Note: the PDK is modified. The flow below ran on IHP SG13G2 with a modified .lib file, in which the cells' delays, pin capacitances and power were randomly rescaled. The results are therefore not those of the original IHP SG13G2. The other PDK files (.lef, .gds, wire RC) are unchanged.

File: config.mk
export PLATFORM = ihp-sg13g2
export DESIGN_NAME = irq_controller
export DESIGN_NICKNAME = d
export VERILOG_FILES = /design/src/rtl/cpu_pkg.sv /design/src/rtl/irq_priority_enc.sv /design/src/rtl/irq_controller.sv
export SDC_FILE = /design/constraint.sdc
export NUM_CORES = 1
export LEC_CHECK = 0
export ABC_AREA = 1
export BUFFER_PORTS_ARGS = -buffer_cell sg13g2_buf_2
export CORE_UTILIZATION = 45
export CTS_BUF_LIST = sg13g2_buf_8
export DETAILED_ROUTE_END_ITERATION = 7
export LIB_FILES = /design/modified/sg13g2_stdcell_typ_1p20V_25C.lib
export PLACE_DENSITY = 0.72
export SYNTH_ARGS = -nofsm -noshare
export SYNTH_HDL_FRONTEND = slang
export SYNTH_SLANG_ARGS = --single-unit
File: constraint.sdc
create_clock -name clock -period 1.5 [get_ports clock]
set_input_delay 0.3 -clock clock [delete_from_list [all_inputs] [get_ports clock]]
set_output_delay 0.3 -clock clock [all_outputs]
set_load 0.005 [all_outputs]
File: src/rtl/cpu_pkg.sv
// Shared CPU-side definitions: interrupt register map, controller FSM states,
// default handler vector layout and the vector address helper.
// Optional build macro used by irq_controller: IRQ_LEVEL_MODE_EN.
package cpu_pkg;

    // Interrupt controller register map (cfg_addr)
    localparam logic [1:0] IRQ_REG_MASK    = 2'd0;
    localparam logic [1:0] IRQ_REG_CTRL    = 2'd1;
    localparam logic [1:0] IRQ_REG_PENDING = 2'd2;
    localparam logic [1:0] IRQ_REG_SWTRIG  = 2'd3;

    // Default handler table layout
    localparam logic [15:0] IRQ_VECTOR_BASE_DEFAULT   = 16'hFF00;
    localparam logic [15:0] IRQ_VECTOR_STRIDE_DEFAULT = 16'h0010;

    typedef enum logic [1:0] {
        IDLE    = 2'd0,
        REQ     = 2'd1,
        HOLDOFF = 2'd2
    } irq_ctl_state;

    // Handler address of a source; arithmetic wraps at 16 bits.
    function automatic logic [15:0] irq_vector_calc(
        input logic [15:0] base,
        input logic [15:0] stride,
        input logic [3:0]  id
    );
        logic [15:0] offset;
        offset = stride * {12'd0, id};
        return base + offset;
    endfunction

endpackage

File: src/rtl/irq_priority_enc.sv
// Fixed-priority encoder: lowest set index of the eligible vector wins.
// Purely combinational; valid_o is low when nothing is eligible (index then 0).
// N may be 1..16 so the index always fits in 4 bits.
module irq_priority_enc #(
    parameter int N = 8
) (
    input  logic [N-1:0] eligible_i,
    output logic         valid_o,
    output logic [3:0]   idx_o
);

    // Scan from the top down so the last hit (lowest index) is kept
    always_comb begin
        valid_o = 1'b0;
        idx_o   = 4'd0;
        for (int i = N - 1; i >= 0; i--) begin
            if (eligible_i[i]) begin
                valid_o = 1'b1;
                idx_o   = 4'(i);
            end
        end
    end

endmodule

File: src/rtl/irq_controller.sv
// Interrupt aggregator: latches source events, masks/gates them, requests the
// lowest pending index from the control FSM with a stable handler vector.
// Default build is edge-triggered; define IRQ_LEVEL_MODE_EN for level sources.
module irq_controller
    import cpu_pkg::*;
#(
    parameter int          NUM_SOURCES    = 8,
    parameter logic [15:0] VECTOR_BASE    = IRQ_VECTOR_BASE_DEFAULT,
    parameter logic [15:0] VECTOR_STRIDE  = IRQ_VECTOR_STRIDE_DEFAULT,
    parameter int          HOLDOFF_CYCLES = 4
) (
    input  logic                   clock,
    input  logic                   reset,
    input  logic [NUM_SOURCES-1:0] irq_src,
    input  logic                   reset_irq,
    input  logic                   cfg_we,
    input  logic                   cfg_re,
    input  logic [1:0]             cfg_addr,
    input  logic [15:0]            cfg_wdata,
    output logic [15:0]            cfg_rdata,
    output logic                   irq,
    output logic [15:0]            irq_vector,
    output logic [3:0]             irq_id
);

    localparam int          N           = NUM_SOURCES;
    localparam logic [3:0]  HOLDOFF_INI = 4'(HOLDOFF_CYCLES);

    typedef logic [N-1:0] src_vec_t;

    // Architectural state
    irq_ctl_state state_q, state_d;
    src_vec_t     mask_q, mask_d;
    logic         gen_q, gen_d;
    src_vec_t     pend_q, pend_d;     // edge mode: all pending; level mode: software bits only
    logic [3:0]   id_q, id_d;
    logic [15:0]  vec_q, vec_d;
    logic         irq_q, irq_d;
    logic [3:0]   cnt_q, cnt_d;
    logic [15:0]  rdata_q, rdata_d;

    // Decoded strobes and derived vectors
    src_vec_t     wdata_n;
    logic         wr_mask, wr_ctrl, wr_w1c, wr_swtrig;
    logic         ack;
    src_vec_t     ack_vec;
    src_vec_t     hw_set;
    src_vec_t     pending;
    src_vec_t     eligible;
    logic         win_vld;
    logic [3:0]   win_idx;
    logic         unused_wdata;

    assign wdata_n      = cfg_wdata[N-1:0];
    assign unused_wdata = ^cfg_wdata;

    assign wr_mask   = cfg_we && (cfg_addr == IRQ_REG_MASK);
    assign wr_ctrl   = cfg_we && (cfg_addr == IRQ_REG_CTRL);
    assign wr_w1c    = cfg_we && (cfg_addr == IRQ_REG_PENDING);
    assign wr_swtrig = cfg_we && (cfg_addr == IRQ_REG_SWTRIG);

    // Acknowledge only counts while a request is outstanding
    assign ack = reset_irq && (state_q == REQ);

`ifdef IRQ_LEVEL_MODE_EN
    // Level sources feed pending directly; only software-set bits are stored
    assign hw_set  = '0;
    assign pending = irq_src | pend_q;
`else
    src_vec_t src_q;

    // Edge history: previous sample of each source line
    always_ff @(posedge clock) begin
        if (reset) src_q <= '0;
        else       src_q <= irq_src;
    end

    assign hw_set  = irq_src & ~src_q;
    assign pending = pend_q;
`endif

    assign eligible = gen_q ? (pending & mask_q) : '0;

    irq_priority_enc #(
        .N (N)
    ) u_prio (
        .eligible_i (eligible),
        .valid_o    (win_vld),
        .idx_o      (win_idx)
    );

    // One-hot of the latched source, used to retire it on acknowledge
    always_comb begin
        ack_vec = '0;
        for (int i = 0; i < N; i++) begin
            ack_vec[i] = ack && (id_q == 4'(i));
        end
    end

    // Pending update: sets (edge / SWTRIG) beat clears (W1C / ack) on the same bit
    always_comb begin
        src_vec_t set_v;
        src_vec_t clr_v;
        set_v  = hw_set | (wr_swtrig ? wdata_n : '0);
        clr_v  = (wr_w1c ? wdata_n : '0) | ack_vec;
        pend_d = (pend_q & ~clr_v) | set_v;
    end

    // Config register next state and registered read-back
    always_comb begin
        mask_d  = wr_mask ? wdata_n : mask_q;
        gen_d   = wr_ctrl ? cfg_wdata[0] : gen_q;
        rdata_d = rdata_q;
        if (cfg_re) begin
            case (cfg_addr)
                IRQ_REG_MASK:    rdata_d = 16'(mask_q);
                IRQ_REG_CTRL:    rdata_d = {15'd0, gen_q};
                IRQ_REG_PENDING: rdata_d = 16'(pending);
                default:         rdata_d = 16'd0;
            endcase
        end
    end

    // Config and pending registers
    always_ff @(posedge clock) begin
        if (reset) begin
            mask_q  <= '0;
            gen_q   <= 1'b0;
            pend_q  <= '0;
            rdata_q <= 16'd0;
        end else begin
            mask_q  <= mask_d;
            gen_q   <= gen_d;
            pend_q  <= pend_d;
            rdata_q <= rdata_d;
        end
    end

    // FSM state register
    always_ff @(posedge clock) begin
        if (reset) state_q <= IDLE;
        else       state_q <= state_d;
    end

    // FSM next state: select in IDLE, wait for ack in REQ, count out HOLDOFF
    always_comb begin
        state_d = state_q;
        case (state_q)
            IDLE:    if (win_vld)        state_d = REQ;
            REQ:     if (reset_irq)      state_d = HOLDOFF;
            HOLDOFF: if (cnt_q <= 4'd1)  state_d = IDLE;
            default:                     state_d = IDLE;
        endcase
    end

    // FSM outputs: winner latched only in IDLE, irq follows REQ by one cycle
    always_comb begin
        id_d  = id_q;
        vec_d = vec_q;
        cnt_d = cnt_q;
        irq_d = (state_q == REQ) && !reset_irq;
        case (state_q)
            IDLE: begin
                if (win_vld) begin
                    id_d  = win_idx;
                    vec_d = irq_vector_calc(VECTOR_BASE, VECTOR_STRIDE, win_idx);
                end
            end
            REQ: begin
                if (reset_irq) cnt_d = HOLDOFF_INI;
            end
            HOLDOFF: begin
                if (cnt_q != 4'd0) cnt_d = cnt_q - 4'd1;
            end
            default: ;
        endcase
    end

    // FSM output registers
    always_ff @(posedge clock) begin
        if (reset) begin
            id_q  <= 4'd0;
            vec_q <= 16'd0;
            cnt_q <= 4'd0;
            irq_q <= 1'b0;
        end else begin
            id_q  <= id_d;
            vec_q <= vec_d;
            cnt_q <= cnt_d;
            irq_q <= irq_d;
        end
    end

    assign irq        = irq_q;
    assign irq_vector = vec_q;
    assign irq_id     = id_q;
    assign cfg_rdata  = rdata_q;

endmodule

File: ihp-sg13g2_excerpts/config.mk
# Some lines of ihp-sg13g2/config.mk
# A value set with ?= is a default, which the design's own settings replace.
export DONT_USE_CELLS += \
sg13g2_lgcp_1 \
sg13g2_sighold \
sg13g2_slgcp_1 \
sg13g2_dfrbp_2
export MIN_ROUTING_LAYER    ?= Metal2
export MAX_ROUTING_LAYER    ?= Metal5
File: ihp-sg13g2_excerpts/tech.lef
# Some lines of ihp-sg13g2/lef/sg13g2_tech.lef
LAYER Metal2
  TYPE ROUTING ;
  DIRECTION VERTICAL ;
  PITCH 0.48 ;
  WIDTH 0.20 ;
END Metal2
LAYER Metal3
  TYPE ROUTING ;
  DIRECTION HORIZONTAL ;
  PITCH 0.42 ;
  WIDTH 0.20 ;
END Metal3
LAYER Metal4
  TYPE ROUTING ;
  DIRECTION VERTICAL ;
  PITCH 0.48 ;
  WIDTH 0.20 ;
END Metal4
LAYER Metal5
  TYPE ROUTING ;
  DIRECTION HORIZONTAL ;
  PITCH 0.42 ;
  WIDTH 0.20 ;
END Metal5
# Some lines of ihp-sg13g2/lef/sg13g2_stdcell.lef
SITE CoreSite
  CLASS CORE ;
  SIZE 0.48 BY 3.78 ;
END CoreSite
File: ihp-sg13g2_excerpts/setRC.tcl
# Some lines of ihp-sg13g2/setRC.tcl
# Resistance in kohm and capacitance in pF, per um of wire. Final timing uses extracted values instead.
set_layer_rc -layer Metal2 -resistance 2.53519E-03 -capacitance 1.69121E-04
set_layer_rc -layer Metal3 -resistance 1.54329E-03 -capacitance 1.82832E-04
set_layer_rc -layer Metal4 -resistance 6.31424E-04 -capacitance 1.66454E-04
set_layer_rc -layer Metal5 -resistance 6.84051E-04 -capacitance 8.57431E-05
set_wire_rc -signal -resistance 2.07259E-03 -capacitance 1.73072E-04
set_wire_rc -clock -resistance 2.48603E-03 -capacitance 1.44812E-04
File: ihp-sg13g2_excerpts/modified/cells.lib
/* modified .lib (not the original values) */
/* An excerpt, not the whole library; the values are the modified ones that the flow read. Cells:
   for some kinds of gate, the type with the most instances after synthesis of run 1. Some cells of
   the worst setup path after layout of run 1 are included. Some of that path's arcs have their
   delay table, with only the index points near the path's slews and loads. The other tables are
   samples, cut to their first index points. Everything else is left out. */
/* /design/modified/sg13g2_stdcell_typ_1p20V_25C.lib (modified) */
library (sg13g2_stdcell_typ_1p20V_25C) {
  delay_model : table_lookup;
  capacitive_load_unit (1,pf);
  leakage_power_unit : "1pW";
  time_unit : "1ns";
  voltage_unit : "1V";
  nom_voltage : 1.2;
  power_lut_template (POWER_7x7ds1) {
    variable_1 : input_transition_time;
    variable_2 : total_output_net_capacitance;
  }
  lu_table_template (TIMING_DELAY_7x7ds1) {
    variable_1 : input_net_transition;
    variable_2 : total_output_net_capacitance;
  }
  power_lut_template (passive_POWER_7x1ds1) {
    variable_1 : input_transition_time;
  }
  cell (sg13g2_a21oi_1) {
    area : 9.072;
    cell_leakage_power : 74.41;
    pin (Y) {
      direction : "output";
      function : "!((A1*A2)+B1)";
      timing () {
        related_pin : "A1";
        timing_sense : negative_unate;
        timing_type : combinational;
        cell_fall (TIMING_DELAY_7x7ds1) {
          index_1 ("0.0966, 0.174, 0.3294");
          index_2 ("0.001, 0.0234");
          values ( \
            "0.0658873, 0.169236", \
            "0.0833916, 0.204707", \
            "0.10764, 0.260882" \
          );
        }
      }
      internal_power () {
        related_pin : "B1";
        rise_power (POWER_7x7ds1) {
          index_1 ("0.0186, 0.0966");
          index_2 ("0.001, 0.0234, 0.039");
          values ( \
            "0.00189611, 0.00227442, 0.00223953", \
            "0.00184585, 0.00206401, 0.00210462" \
          );
        }
      }
    }
    pin (A1) {
      direction : "input";
      capacitance : 0.00343587;
      rise_capacitance : 0.00340395;
      fall_capacitance : 0.00346779;
    }
    pin (A2) {
      direction : "input";
      capacitance : 0.00347642;
      rise_capacitance : 0.00352923;
      fall_capacitance : 0.0034236;
    }
    pin (B1) {
      direction : "input";
      capacitance : 0.00328125;
      rise_capacitance : 0.00336163;
      fall_capacitance : 0.00320088;
    }
  }
  cell (sg13g2_buf_1) {
    area : 7.2576;
    cell_leakage_power : 101.492;
    pin (X) {
      direction : "output";
      function : "A";
      timing () {
        related_pin : "A";
        timing_sense : positive_unate;
        timing_type : combinational;
        cell_rise (TIMING_DELAY_7x7ds1) {
          index_1 ("0.0186, 0.0966");
          index_2 ("0.001, 0.0234");
          values ( \
            "0.0581501, 0.134919", \
            "0.0970799, 0.174597" \
          );
        }
      }
    }
    pin (A) {
      direction : "input";
      capacitance : 0.00244446;
      rise_capacitance : 0.00247615;
      fall_capacitance : 0.00241277;
    }
  }
  cell (sg13g2_dfrbpq_1) {
    area : 48.9888;
    cell_leakage_power : 316.52;
    pin (Q) {
      direction : "output";
      function : "IQ";
      timing () {
        related_pin : "CLK";
        timing_sense : non_unate;
        timing_type : rising_edge;
        cell_rise (TIMING_DELAY_7x7ds1) {
          index_1 ("0.0186, 0.0966");
          index_2 ("0.001, 0.0234");
          values ( \
            "0.178196, 0.252574", \
            "0.221027, 0.29606" \
          );
        }
      }
    }
    pin (CLK) {
      direction : "input";
      capacitance : 0.0034898;
      rise_capacitance : 0.00374138;
      fall_capacitance : 0.00319628;
      internal_power () {
        rise_power (passive_POWER_7x1ds1) {
          index_1 ("0.0186, 0.0966, 0.174");
          values ( \
            "0.00684902, 0.00660951, 0.00662588" \
          );
        }
      }
    }
    pin (D) {
      direction : "input";
      capacitance : 0.00178872;
      rise_capacitance : 0.00177601;
      fall_capacitance : 0.00180145;
    }
    pin (RESET_B) {
      direction : "input";
      capacitance : 0.00640919;
      rise_capacitance : 0.0064217;
      fall_capacitance : 0.00639876;
    }
    ff (IQ,IQN) {
      clear : "RESET_B'";
      clocked_on : "CLK";
      next_state : "D";
    }
  }
  cell (sg13g2_inv_1) {
    area : 5.4432;
    cell_leakage_power : 49.1425;
    pin (Y) {
      direction : "output";
      function : "!(A)";
      timing () {
        related_pin : "A";
        timing_sense : negative_unate;
        timing_type : combinational;
        cell_rise (TIMING_DELAY_7x7ds1) {
          index_1 ("0.0966, 0.174");
          index_2 ("0.001, 0.0234, 0.039, 0.0648");
          values ( \
            "0.0410284, 0.1312, 0.177512, 0.25127", \
            "0.0509431, 0.165861, 0.217574, 0.294532" \
          );
        }
      }
    }
    pin (A) {
      direction : "input";
      capacitance : 0.00312552;
      rise_capacitance : 0.00318193;
      fall_capacitance : 0.00306912;
    }
  }
  cell (sg13g2_nand3_1) {
    area : 9.072;
    cell_leakage_power : 86.313;
    pin (Y) {
      direction : "output";
      function : "!(A*B*C)";
      timing () {
        related_pin : "A";
        timing_sense : negative_unate;
        timing_type : combinational;
        cell_fall (TIMING_DELAY_7x7ds1) {
          index_1 ("0.0966, 0.174");
          index_2 ("0.001, 0.0234");
          values ( \
            "0.0888584, 0.277864", \
            "0.10961, 0.322981" \
          );
        }
      }
    }
    pin (A) {
      direction : "input";
      capacitance : 0.00316775;
      rise_capacitance : 0.00320731;
      fall_capacitance : 0.00312818;
    }
    pin (B) {
      direction : "input";
      capacitance : 0.00331044;
      rise_capacitance : 0.0034264;
      fall_capacitance : 0.00319448;
    }
    pin (C) {
      direction : "input";
      capacitance : 0.00327709;
      rise_capacitance : 0.00341028;
      fall_capacitance : 0.0031439;
    }
  }
  cell (sg13g2_nor2_1) {
    area : 7.2576;
    cell_leakage_power : 102.825;
    pin (Y) {
      direction : "output";
      function : "!(A+B)";
      timing () {
        related_pin : "A";
        timing_sense : negative_unate;
        timing_type : combinational;
        cell_rise (TIMING_DELAY_7x7ds1) {
          index_1 ("0.0186, 0.0966");
          index_2 ("0.001, 0.0234, 0.039");
          values ( \
            "0.0562102, 0.231709, 0.352013", \
            "0.0879182, 0.273414, 0.394122" \
          );
        }
      }
      internal_power () {
        related_pin : "B";
        rise_power (POWER_7x7ds1) {
          index_1 ("0.0186, 0.0966, 0.174");
          index_2 ("0.001, 0.0234");
          values ( \
            "0.00180351, 0.00214083", \
            "0.00173615, 0.00193633", \
            "0.00186057, 0.00191847" \
          );
        }
      }
    }
    pin (A) {
      direction : "input";
      capacitance : 0.00346638;
      rise_capacitance : 0.00343389;
      fall_capacitance : 0.00349887;
    }
    pin (B) {
      direction : "input";
      capacitance : 0.00332773;
      rise_capacitance : 0.00341176;
      fall_capacitance : 0.00324369;
    }
  }
  cell (sg13g2_o21ai_1) {
    area : 9.072;
    cell_leakage_power : 112.71;
    pin (Y) {
      direction : "output";
      function : "!((A1+A2)*B1)";
      timing () {
        related_pin : "A2";
        timing_sense : negative_unate;
        timing_type : combinational;
        cell_rise (TIMING_DELAY_7x7ds1) {
          index_1 ("0.174, 0.3294");
          index_2 ("0.001, 0.0234");
          values ( \
            "0.157386, 0.415853", \
            "0.200573, 0.509663" \
          );
        }
      }
    }
    pin (A1) {
      direction : "input";
      capacitance : 0.0032704;
      rise_capacitance : 0.00336025;
      fall_capacitance : 0.00318055;
    }
    pin (A2) {
      direction : "input";
      capacitance : 0.00324038;
      rise_capacitance : 0.00342171;
      fall_capacitance : 0.00305905;
    }
    pin (B1) {
      direction : "input";
      capacitance : 0.00311334;
      rise_capacitance : 0.00320063;
      fall_capacitance : 0.00302605;
    }
  }
  cell (sg13g2_tiehi) {
    area : 7.2576;
    cell_leakage_power : 39.4849;
    pin (L_HI) {
      direction : "output";
      function : "1";
    }
  }
}
The following results are with the modified .lib, not the original.
## Use of the excerpt's cells after synthesis of run 1

Cells by type:

| cell type | count | area of all instances (um2) |
|---|---|---|
| a21oi_1 | 45 | 408.2 |
| dfrbpq_1 | 44 | 2155.5 |
| inv_1 | 39 | 212.3 |
| nor2_1 | 34 | 246.8 |
| buf_1 | 29 | 210.5 |
| nand3_1 | 12 | 108.9 |
| o21ai_1 | 10 | 90.7 |
| tiehi | 1 | 7.3 |
| types not in the excerpt (19) | 71 | 763.3 |
| total | 285 | 4203.4 |

## Worst setup path after layout of run 1, arc by arc

Loads are pin plus wire capacitance. Wire resistance can move a delay away from a plain table lookup.

| start of the path | value |
|---|---|
| path kind | register -> register |
| clock arrival at the launching flip-flop | 0.2133 ns |

Arc by arc:

| cell type | arc | edge in and out | input wire delay (ns) | input transition (ns) | fanout | load capacitance (pF) | cell delay (ns) | output arrival (ns) |
|---|---|---|---|---|---|---|---|---|
| dfrbpq_1 | CLK->Q | rise->rise | 0.0000 | 0.0370 | 4 | 0.0205 | 0.2531 | 0.4664 |
| nand3_1 | B->Y | rise->fall | 0.0003 | 0.1032 | 2 | 0.0078 | 0.1600 | 0.6267 |
| inv_1 | A->Y | fall->rise | 0.0000 | 0.1224 | 7 | 0.0360 | 0.1813 | 0.8080 |
| nand3_1 | A->Y | rise->fall | 0.0006 | 0.1649 | 2 | 0.0165 | 0.2530 | 1.0616 |
| o21ai_1 | A2->Y | fall->rise | 0.0003 | 0.2218 | 1 | 0.0058 | 0.2298 | 1.2917 |
| a21oi_1 | A1->Y | rise->fall | 0.0001 | 0.1740 | 1 | 0.0040 | 0.0994 | 1.3911 |

| at the end point | value |
|---|---|
| data arrival time | 1.3912 ns |
| data required time | 1.5674 ns |
| setup slack | 0.1763 ns |

The following results are with the modified .lib, not the original.
==> results of run 1 <==
-- layer usage --
layer | global-route usage (%) | vias up | share of wire [%]
Metal3 | 9.90 | 10 | 41
Metal4 | 0 | 0 | 0.54
Metal1 | - | 1085 | -
Metal2 | 17.4 | 834 | 58
Metal5 | 0 | - | 0
-- synth_stat cells, types with 2 or more instances --
| cell | instances |
|---|---|
| o21ai_1 | 10 |
| a22oi_1 | 16 |
| nor3_2 | 4 |
| nand2_1 | 11 |
| a21oi_2 | 3 |
| nand3b_1 | 2 |
| a21oi_1 | 45 |
| nor3_1 | 2 |
| inv_1 | 39 |
| nor2_2 | 2 |
| nor2_1 | 34 |
| dfrbpq_1 | 44 |
| nor2b_1 | 19 |
| nand3_1 | 12 |
| buf_1 | 29 |
| nand2_2 | 2 |
-- layout by cell type, fill, tap and decap left out, types with 4 or more instances in the layout --
master	netlist	layout
buf_2	1	49
a21oi_1	45	45
tiehi	1	44
inv_1	39	43
dfrbpq_1	44	43
nor2_1	34	34
nor2b_1	19	19
a22oi_1	16	16
tielo	1	14
buf_1	29	14
nand3_1	12	12
nand2_1	11	11
o21ai_1	10	10
buf_8	0	9
nor3_2	4	4
-- repair_timing --
item | 4_1_cts | 5_1_grt
setup buffers | 0 | 2
resized for setup | 0 | 1
endpoints found under the setup margin | 0 | 1
-- state kept, by name, summed over array words and instances, names as in the netlist --
signal	count
pend_q	8
state_q	2
irq_id	2
gen_q	1
src_q	8
irq	1
cfg_rdata	8
irq_vector	2
cnt_q	4
mask_q	8
-- power by group through the flow --
| stage | sequential (µW) | combinational [µW] | clock (µW) |
|---|---|---|---|
| detailed placement | 1040 | 148 | 0 |
| global route | 1030 | 173 | 911 |
| CTS | 1030 | 149 | 866 |
| global placement | 1040 | 144 | 0 |
| finish | 1030 | 152 | 847 |
| floorplan | 1030 | 99.7 | 0 |
-- worst reg2reg max path, delay by kind of cell (launching register included) --
family	cells	stage delay [ns]
simple gates	2	0.41
buf+inv	1	0.18
compound gates	2	0.33
flops	1	0.25
-- metrics by stage --
step | instance area (µm²) | setup slack [ns] | instances | utilization [%]
2_1_floorplan | 4610 | 0.369 | 341 | -
3_3_place_gp | 4860 | 0.129 | 370 | 53.6
3_5_place_dp | 4860 | 0.110 | 370 | 53.6
4_1_cts | 5100 | 0.111 | 383 | 56.2
5_1_grt | 5110 | 0.0678 | 385 | 56.4
6_report | 5110 | 0.176 | 385 | 56.4
-- logic make-up after synthesis --
family	after synthesis	synth area share, %
AO/OA/AOI/OAI	76	17.7
buffers and inverters	73	12.1
flip-flops	44	51.3
other	2	0.345
AND/OR/NAND/NOR	90	18.6
-- cell type report --
type	instances	area (µm²)	share of cell area, %
Clock buffer	9	212	4.15
Clock inverter	4	21.8	0.426
Inverter	41	230	4.51
Multi-Input combinational cell	166	1520	29.8
Timing Repair Buffer	63	546	10.7
Tie cell	58	421	8.23
Sequential cell	44	2160	42.2
-- path summary, 6_finish.rpt --
path,start,endpoint,slack (ns),depth (start not counted)
max,state_q[0],pend_q[4],0.18,5
min,irq_src[1],src_q[1],0.29,2
max reg2reg,state_q[0],pend_q[4],0.18,5
min reg2reg,irq_vector[14],irq_vector[14],0.33,2
==> impl_metrics.yaml, run 1 <==
status:
  status: "complete, no violations"
yosys:
  synthFlopType: "dfrbpq_1"
  ys_seq_area_share_pct: 51.3
  ys_warn_count: 1
  synth_top_cell_by_area: "dfrbpq_1"
  synth.ff_latch_count: 44
  postSynthCellCount: 285
  avgSynthCellArea_um2: 14.8
  yosys-top-cells-area: "dfrbpq_1, a21oi_1, nor2_1, inv_1, buf_1"
  synth.cell_area_mm2: 0.00420
  yosysUniqueCellTypes: 27
  synth_top_area_share_pct: 51.3
power:
  powerDensity_mw_per_mm2: 397
  power_frac_clock_pct: 41.8
  internal_power_uw: 1570
  p_seq_share_pct: 50.8
  ir_drop_v: 0.00394
  switching_share_pct: 22.5
  switching_power_uw: 457
  power.leakage_uw: 0.189
  total_power_uw: 2030
  pwr-share-comb_pct: 7.5
timing:
  finalSetupTns_ns: 0
  period_needed_ns: 1.32
  worst_pin_slew_ns: 0.265
  drv_slew: 0
  setup_viol_count_final: 0
  slew-limit-headroom_pct: 89.4
  skew_ns: 0.00292
  rsz0062_at_grt: "false"
  fanout_violations: 0
  timing.fmax_ghz: 0.755
  period_share_pct: 88.2
  hold_violations: 0
  whs_ns: 0.287
drt:
  wl_metal4_um: 43
  wl_metal3_um: 3270
  wl_per_cell_um: 20.5
  routedLengthmetal2_um: 4580
  ant_nets: 0
  viasPerCell: 5.01
  wirelength_um: 7900
  drt_first_pass_iters: 4
  drt-initial-drc-count: 122
  drcViolationCount: 0
  vias: 1929
cts:
  clockBufferDepth: 2
  cts-root-buf: "buf_8"
  clock_latency_ns: 0.21
  cts_tree: "built"
  ctsHoldBuffers: 0
  clk_pin_slew_ns: 0.04
  htreeDepth: 3
  cts.sinks: 44
  cts_buffers: 9
floorplan:
  n_tap_cell: 0
  die_w_um: 132
  dieArea_mm2: 0.0173
  start_util_pct: 46.3
  core-area_mm2: 0.00907
  die_h_um: 132
  floorplan.rows: 25
  design.portCount: 68
grt:
  grt_pass1_wl_um: 12700
  track_usage_pct: 6.58
  grt_start_max_net_pins: 9
  grt_pass1_vias: 2053
  overflow: 0
  antenna_found_initial: 0
critical_path:
  path_delay_family: "simple AND/OR/NAND/NOR gates"
  start_kind: "register"
  worst-setup-path-type: "register to register"
  path_common_cell: "nand3_1"
  cp-end-kind: "register"
  crit_arrival_ns: 1.39
  cp_cell_sequence: "nand3_1 -> inv_1 -> nand3_1 -> o21ai_1 -> a21oi_1"
  critical_path.max_stage_delay_ns: 0.25
  crit_buf_inv: 1
  cp_slowest_cell: "dfrbpq_1"
  worstPathMaxFanout: 7
  cp.required_ns: 1.57
job:
  maxCapViolCount: 0
hold_path:
  hp-class: "primary input to register"
placed_design:
  portBuffers: 45
  gp_congestion: 0.472
  dpl.hpwl_um: 6370
final_layout:
  fill_cells: 532
  areaGrowthSynthToFinish_pct: 21.6
  antennaDiodeCount: 0
  drive_gt1_share_pct: 18.7
  finalNetCount: 414
Note: power is estimated with default switching activity, not from simulation.
==> run 2, diff against run 1 <==
--- a/config.mk
+++ b/config.mk
@@ -12,6 +12,7 @@
 export DETAILED_ROUTE_END_ITERATION = 7
 export LIB_FILES = /design/modified/sg13g2_stdcell_typ_1p20V_25C.lib
 export PLACE_DENSITY = 0.72
+export REMOVE_ABC_BUFFERS = 1
 export SYNTH_ARGS = -nofsm -noshare
 export SYNTH_HDL_FRONTEND = slang
 export SYNTH_SLANG_ARGS = --single-unit
The following results are with the modified .lib, not the original.
==> impl_metrics.yaml, run 2 (synthesis gave the netlist of run 1 again) <==
power:
  total_power_uw: 2020
  switching_power_uw: 444
  power.leakage_uw: 0.191
  powerDensity_mw_per_mm2: 396
  ir_drop_v: 0.00344
  p_seq_share_pct: 51.1
  power_frac_clock_pct: 41.5
  pwr-share-comb_pct: 7.3
  switching_share_pct: 22.0
  internal_power_uw: 1570
cts:
  cts_buffers: 9
  clockBufferDepth: 2
  cts.sinks: 44
  clk_pin_slew_ns: 0.03
  htreeDepth: 3
  cts_tree: "built"
  cts-root-buf: "buf_8"
  clock_latency_ns: 0.21
  ctsHoldBuffers: 0
critical_path:
  rrSetupSlack_ns: 0.20
  worst-setup-path-type: "register to register"
  start_kind: "register"
  crit_arrival_ns: 1.37
  cp.required_ns: 1.57
  cp-end-kind: "register"
  worstPathMaxFanout: 8
final_layout:
  drive_gt1_share_pct: 18.9
  post-route-util_pct: 56.0
  fin_area_mm2: 0.00508
  final_common_cell: "buf_2"
  mostFrequentLayoutCells: "buf_2, a21oi_1, tiehi"
  finalNetCount: 410
  fill_cells: 523
  areaGrowthSynthToFinish_pct: 20.9
  antennaDiodeCount: 0
hold_path:
  hp-class: "primary input to register"
placed_design:
  dpl_cell_area_mm2: 0.00485
  portBuffers: 45
  dpl.hpwl_um: 6110
  gp_congestion: 0.477
floorplan:
  die_w_um: 132
  dieArea_mm2: 0.0173
  design.portCount: 68
  die_h_um: 132
  start_util_pct: 46.3
  core-area_mm2: 0.00907
  n_tap_cell: 0
  floorplan.rows: 25
grt:
  grt_pass1_vias: 1976
  use_metal4_pct: 0.408
  overflow: 0
  grt_start_max_net_pins: 9
  grt_pass1_wl_um: 12000
  top_usage_layer: "Metal2"
  grtUsagemetal3_pct: 9.31
  grtUsagemetal2_pct: 16.4
  antenna_found_initial: 0
  track_usage_pct: 6.29
drt:
  viasPerCell: 5.03
  drt_first_pass_iters: 4
  routedLengthmetal2_um: 4130
  drt-initial-drc-count: 133
  wirelength_um: 7590
  ant_nets: 0
  wl_metal3_um: 3110
  vias: 1918
  wl_per_cell_um: 19.9
  drcViolationCount: 0
  wl_metal4_um: 350
timing:
  timing.fmax_ghz: 0.769
  worst_pin_slew_ns: 0.407
  finalSetupTns_ns: 0
  period_share_pct: 86.6
  period_needed_ns: 1.30
  fanout_violations: 0
  drv_slew: 0
  skew_ns: 0.00301
  hold_violations: 0
  rsz0062_at_grt: "false"
  slew-limit-headroom_pct: 83.7
  setup_viol_count_final: 0
status:
  status: "complete, no violations"
job:
  maxCapViolCount: 0
==> run 2: timing repair <==
action / CTS / global route
setup buffers: 0 / 0
gates resized for setup: 0 / 1
endpoints found under the setup margin: 0 / 3
==> run 2: worst paths after layout <==
check	end	startpoint	cells after the start
max	irq_id[0]	gen_q	9
max reg2reg	irq_id[0]	gen_q	9
min reg2reg	irq_vector[14]	irq_vector[14]	2
min	src_q[5]	irq_src[5]	2
==> run 2: worst max-delay path: stages (launching register included) <==
cell and delay [ns]:
dfrbpq_2 0.28, buf_1 0.15, nand3_1 0.15, nand2_1 0.12, nor2_1 0.11, a21oi_2 0.13, inv_4 0.06, a21oi_2 0.06
inv_1 0.04, a21oi_1 0.06
==> run 2: power groups by stage <==
stage               logic (µW)  clock network [µW]  registers, µW
finish                     148                 837           1030
global route               171                 905           1030
CTS                        146                 863           1030
detailed placement         145                   0           1040
global placement           142                   0           1040
floorplan                 74.1                   0           1040
==> run 2: layer usage <==
metal | share of wire (%) | up-vias
Metal5 | 0 | -
Metal4 | 4.6 | 0
Metal3 | 41 | 58
Metal2 | 54 | 780
Metal1 | - | 1080
==> run 2: area by class of cell <==
cell class	instances	area [µm²]	area share [%]
timing repair buffer	59	517	10.2
multi-input combinational	166	1520	30.0
clock buffer	9	212	4.18
sequential	44	2160	42.4
clock inverter	4	21.8	0.428
tie	58	421	8.28
inverter	41	230	4.53
==> run 2: metrics by stage <==
stage / setup slack (ns) / std cells / hold WS, ns
2_1_floorplan: 0.331 / 309 / 0.306
3_3_place_gp: 0.133 / 368 / 0.328
3_5_place_dp: 0.0855 / 368 / 0.332
4_1_cts: 0.120 / 381 / 0.277
5_1_grt: 0.0425 / 381 / 0.276
6_report: 0.200 / 381 / 0.291
==> run 3, diff against run 2 <==
==> constraint.sdc (replaced) <==
create_clock -name clock -period 1.4 [get_ports clock]
set_input_delay 0.28 -clock clock [delete_from_list [all_inputs] [get_ports clock]]
set_output_delay 0.28 -clock clock [all_outputs]
set_load 0.005 [all_outputs]
The following results are with the modified .lib, not the original.
==> impl_metrics.yaml, run 3 (synthesis gave the netlist of run 1 again) <==
critical_path:
  crit_start: "gen_q"
  crit_arrival_ns: 1.36
  start_kind: "register"
  cp_cell_sequence: "buf_1 -> nand3_1 -> nand2_2 -> nor2_2 -> a21oi_2 -> inv_4 -> a21oi_2 -> inv_1 -> a21oi_1"
  cp.depth: 9
  worstPathMaxFanout: 8
  worstRegToRegCells: 9
  cp_slowest_cell: "dfrbpq_2"
  cp.required_ns: 1.46
  r2r_start: "gen_q"
  crit_buf_inv: 3
  path_delay_family: "simple AND/OR/NAND/NOR gates"
  rrSetupSlack_ns: 0.10
  worst-setup-path-type: "register to register"
  path_common_cell: "a21oi_2"
  cp-end-kind: "register"
  r2r_end: "irq_id[0]"
  critical_path.max_stage_delay_ns: 0.27
cts:
  cts-root-buf: "buf_8"
  cts_buffers: 9
  htreeDepth: 3
  clk_pin_slew_ns: 0.04
  cts_tree: "built"
  clockBufferDepth: 2
  clock_latency_ns: 0.21
  cts.sinks: 44
placed_design:
  gp_congestion: 0.478
  portBuffers: 45
  dpl.hpwl_um: 6480
  dp_cells: 370
final_layout:
  areaGrowthSynthToFinish_pct: 21.9
  mostFrequentLayoutCells: "buf_2, a21oi_1, tiehi"
  antennaDiodeCount: 0
  drive_gt1_share_pct: 19.5
  final_common_cell: "buf_2"
  finalNetCount: 413
  regArea_mm2: 0.00216
  final-instance-count-excl-fill: 384
  fill_cells: 515
  multiInputGateArea_mm2: 0.00153
status:
  status: "complete, no violations"
drt:
  drt_first_pass_iters: 4
  wl_metal4_um: 274
  viasPerCell: 5.22
  drt-initial-drc-count: 198
  ant_nets: 0
  vias: 2006
  topRoutingLayerUsed: "Metal4"
  wl_metal3_um: 3190
  wirelength_um: 7950
  wl_per_cell_um: 20.7
  routedLengthmetal2_um: 4490
  drcViolationCount: 0
timing:
  finalSetupTns_ns: 0
  slew-limit-headroom_pct: 89.0
  skew_ns: 0.00267
  whs_ns: 0.269
  setup_viol_count_final: 0
  fanout_violations: 0
  period_needed_ns: 1.30
  drv_slew: 0
  timing.fmax_ghz: 0.772
  worst_pin_slew_ns: 0.276
  hold_violations: 0
  rsz0062_at_grt: "false"
  period_share_pct: 92.5
job:
  maxCapViolCount: 0
grt:
  antenna_found_initial: 0
  track_usage_pct: 6.60
  grt_start_max_net_pins: 9
  grt_pass1_wl_um: 12600
  overflow: 0
  grt_pass1_vias: 2026
floorplan:
  die_w_um: 132
  dieArea_mm2: 0.0173
  start_util_pct: 46.3
  core-area_mm2: 0.00907
  die_h_um: 132
  design.portCount: 68
  floorplan.rows: 25
  n_tap_cell: 0
hold_path:
  hold_end: "src_q[6]"
  holdCritStartpoint: "irq_src[6]"
  hp-class: "primary input to register"
  worstHoldPathCells: 2
power:
  power.leakage_uw: 0.191
  ir_drop_v: 0.00590
  powerDensity_mw_per_mm2: 424
## run 3: report_power, final
group,internal [µW],switching (µW)
registers,1080,19.2
logic,57.8,106
clock network,543,364
## run 3: per-stage QoR
stage	cell area, µm²	setup WS, ns	util (%)	total power [µW]
4_1_cts	5110	0.00402	56.3	2190
2_1_floorplan	4330	0.250	-	1190
5_1_grt	5130	0.00957	56.5	2270
3_3_place_gp	4870	0.0771	53.7	1270
6_report	5130	0.105	56.5	2170
3_5_place_dp	4870	0.0220	53.7	1270
## run 3: routing by layer
metal / vias up / global-route usage [%]
Metal5: - / 0
Metal4: 0 / 0.163
Metal3: 54 / 9.37
Metal2: 865 / 18.0
Metal1: 1087 / -
## run 3: final cells by class
type	count	share of cell area [%]
clock buffer	9	4.14
clock inverter	4	0.425
inverter	41	4.53
multi-input combinational	166	29.9
sequential	44	42.1
tie	58	8.21
timing repair buffer	62	10.7
## run 3: what timing repair did
action / 4_1_cts / 5_1_grt
setup endpoints to repair: 0 / 6
resized for setup: 0 / 4
setup buffers: 0 / 1
hold buffers: 0 / 0
## run 3: worst max path at each step
stage	slack, ns	endpoint
after floorplan	0.25	irq_id[0]
after global placement	0.08	irq_id[0]
final	0.10	irq_id[0]
after CTS	0.004	irq_id[0]
after detailed placement	0.02	pend_q[0]
after global routing	0.01	irq_id[0]
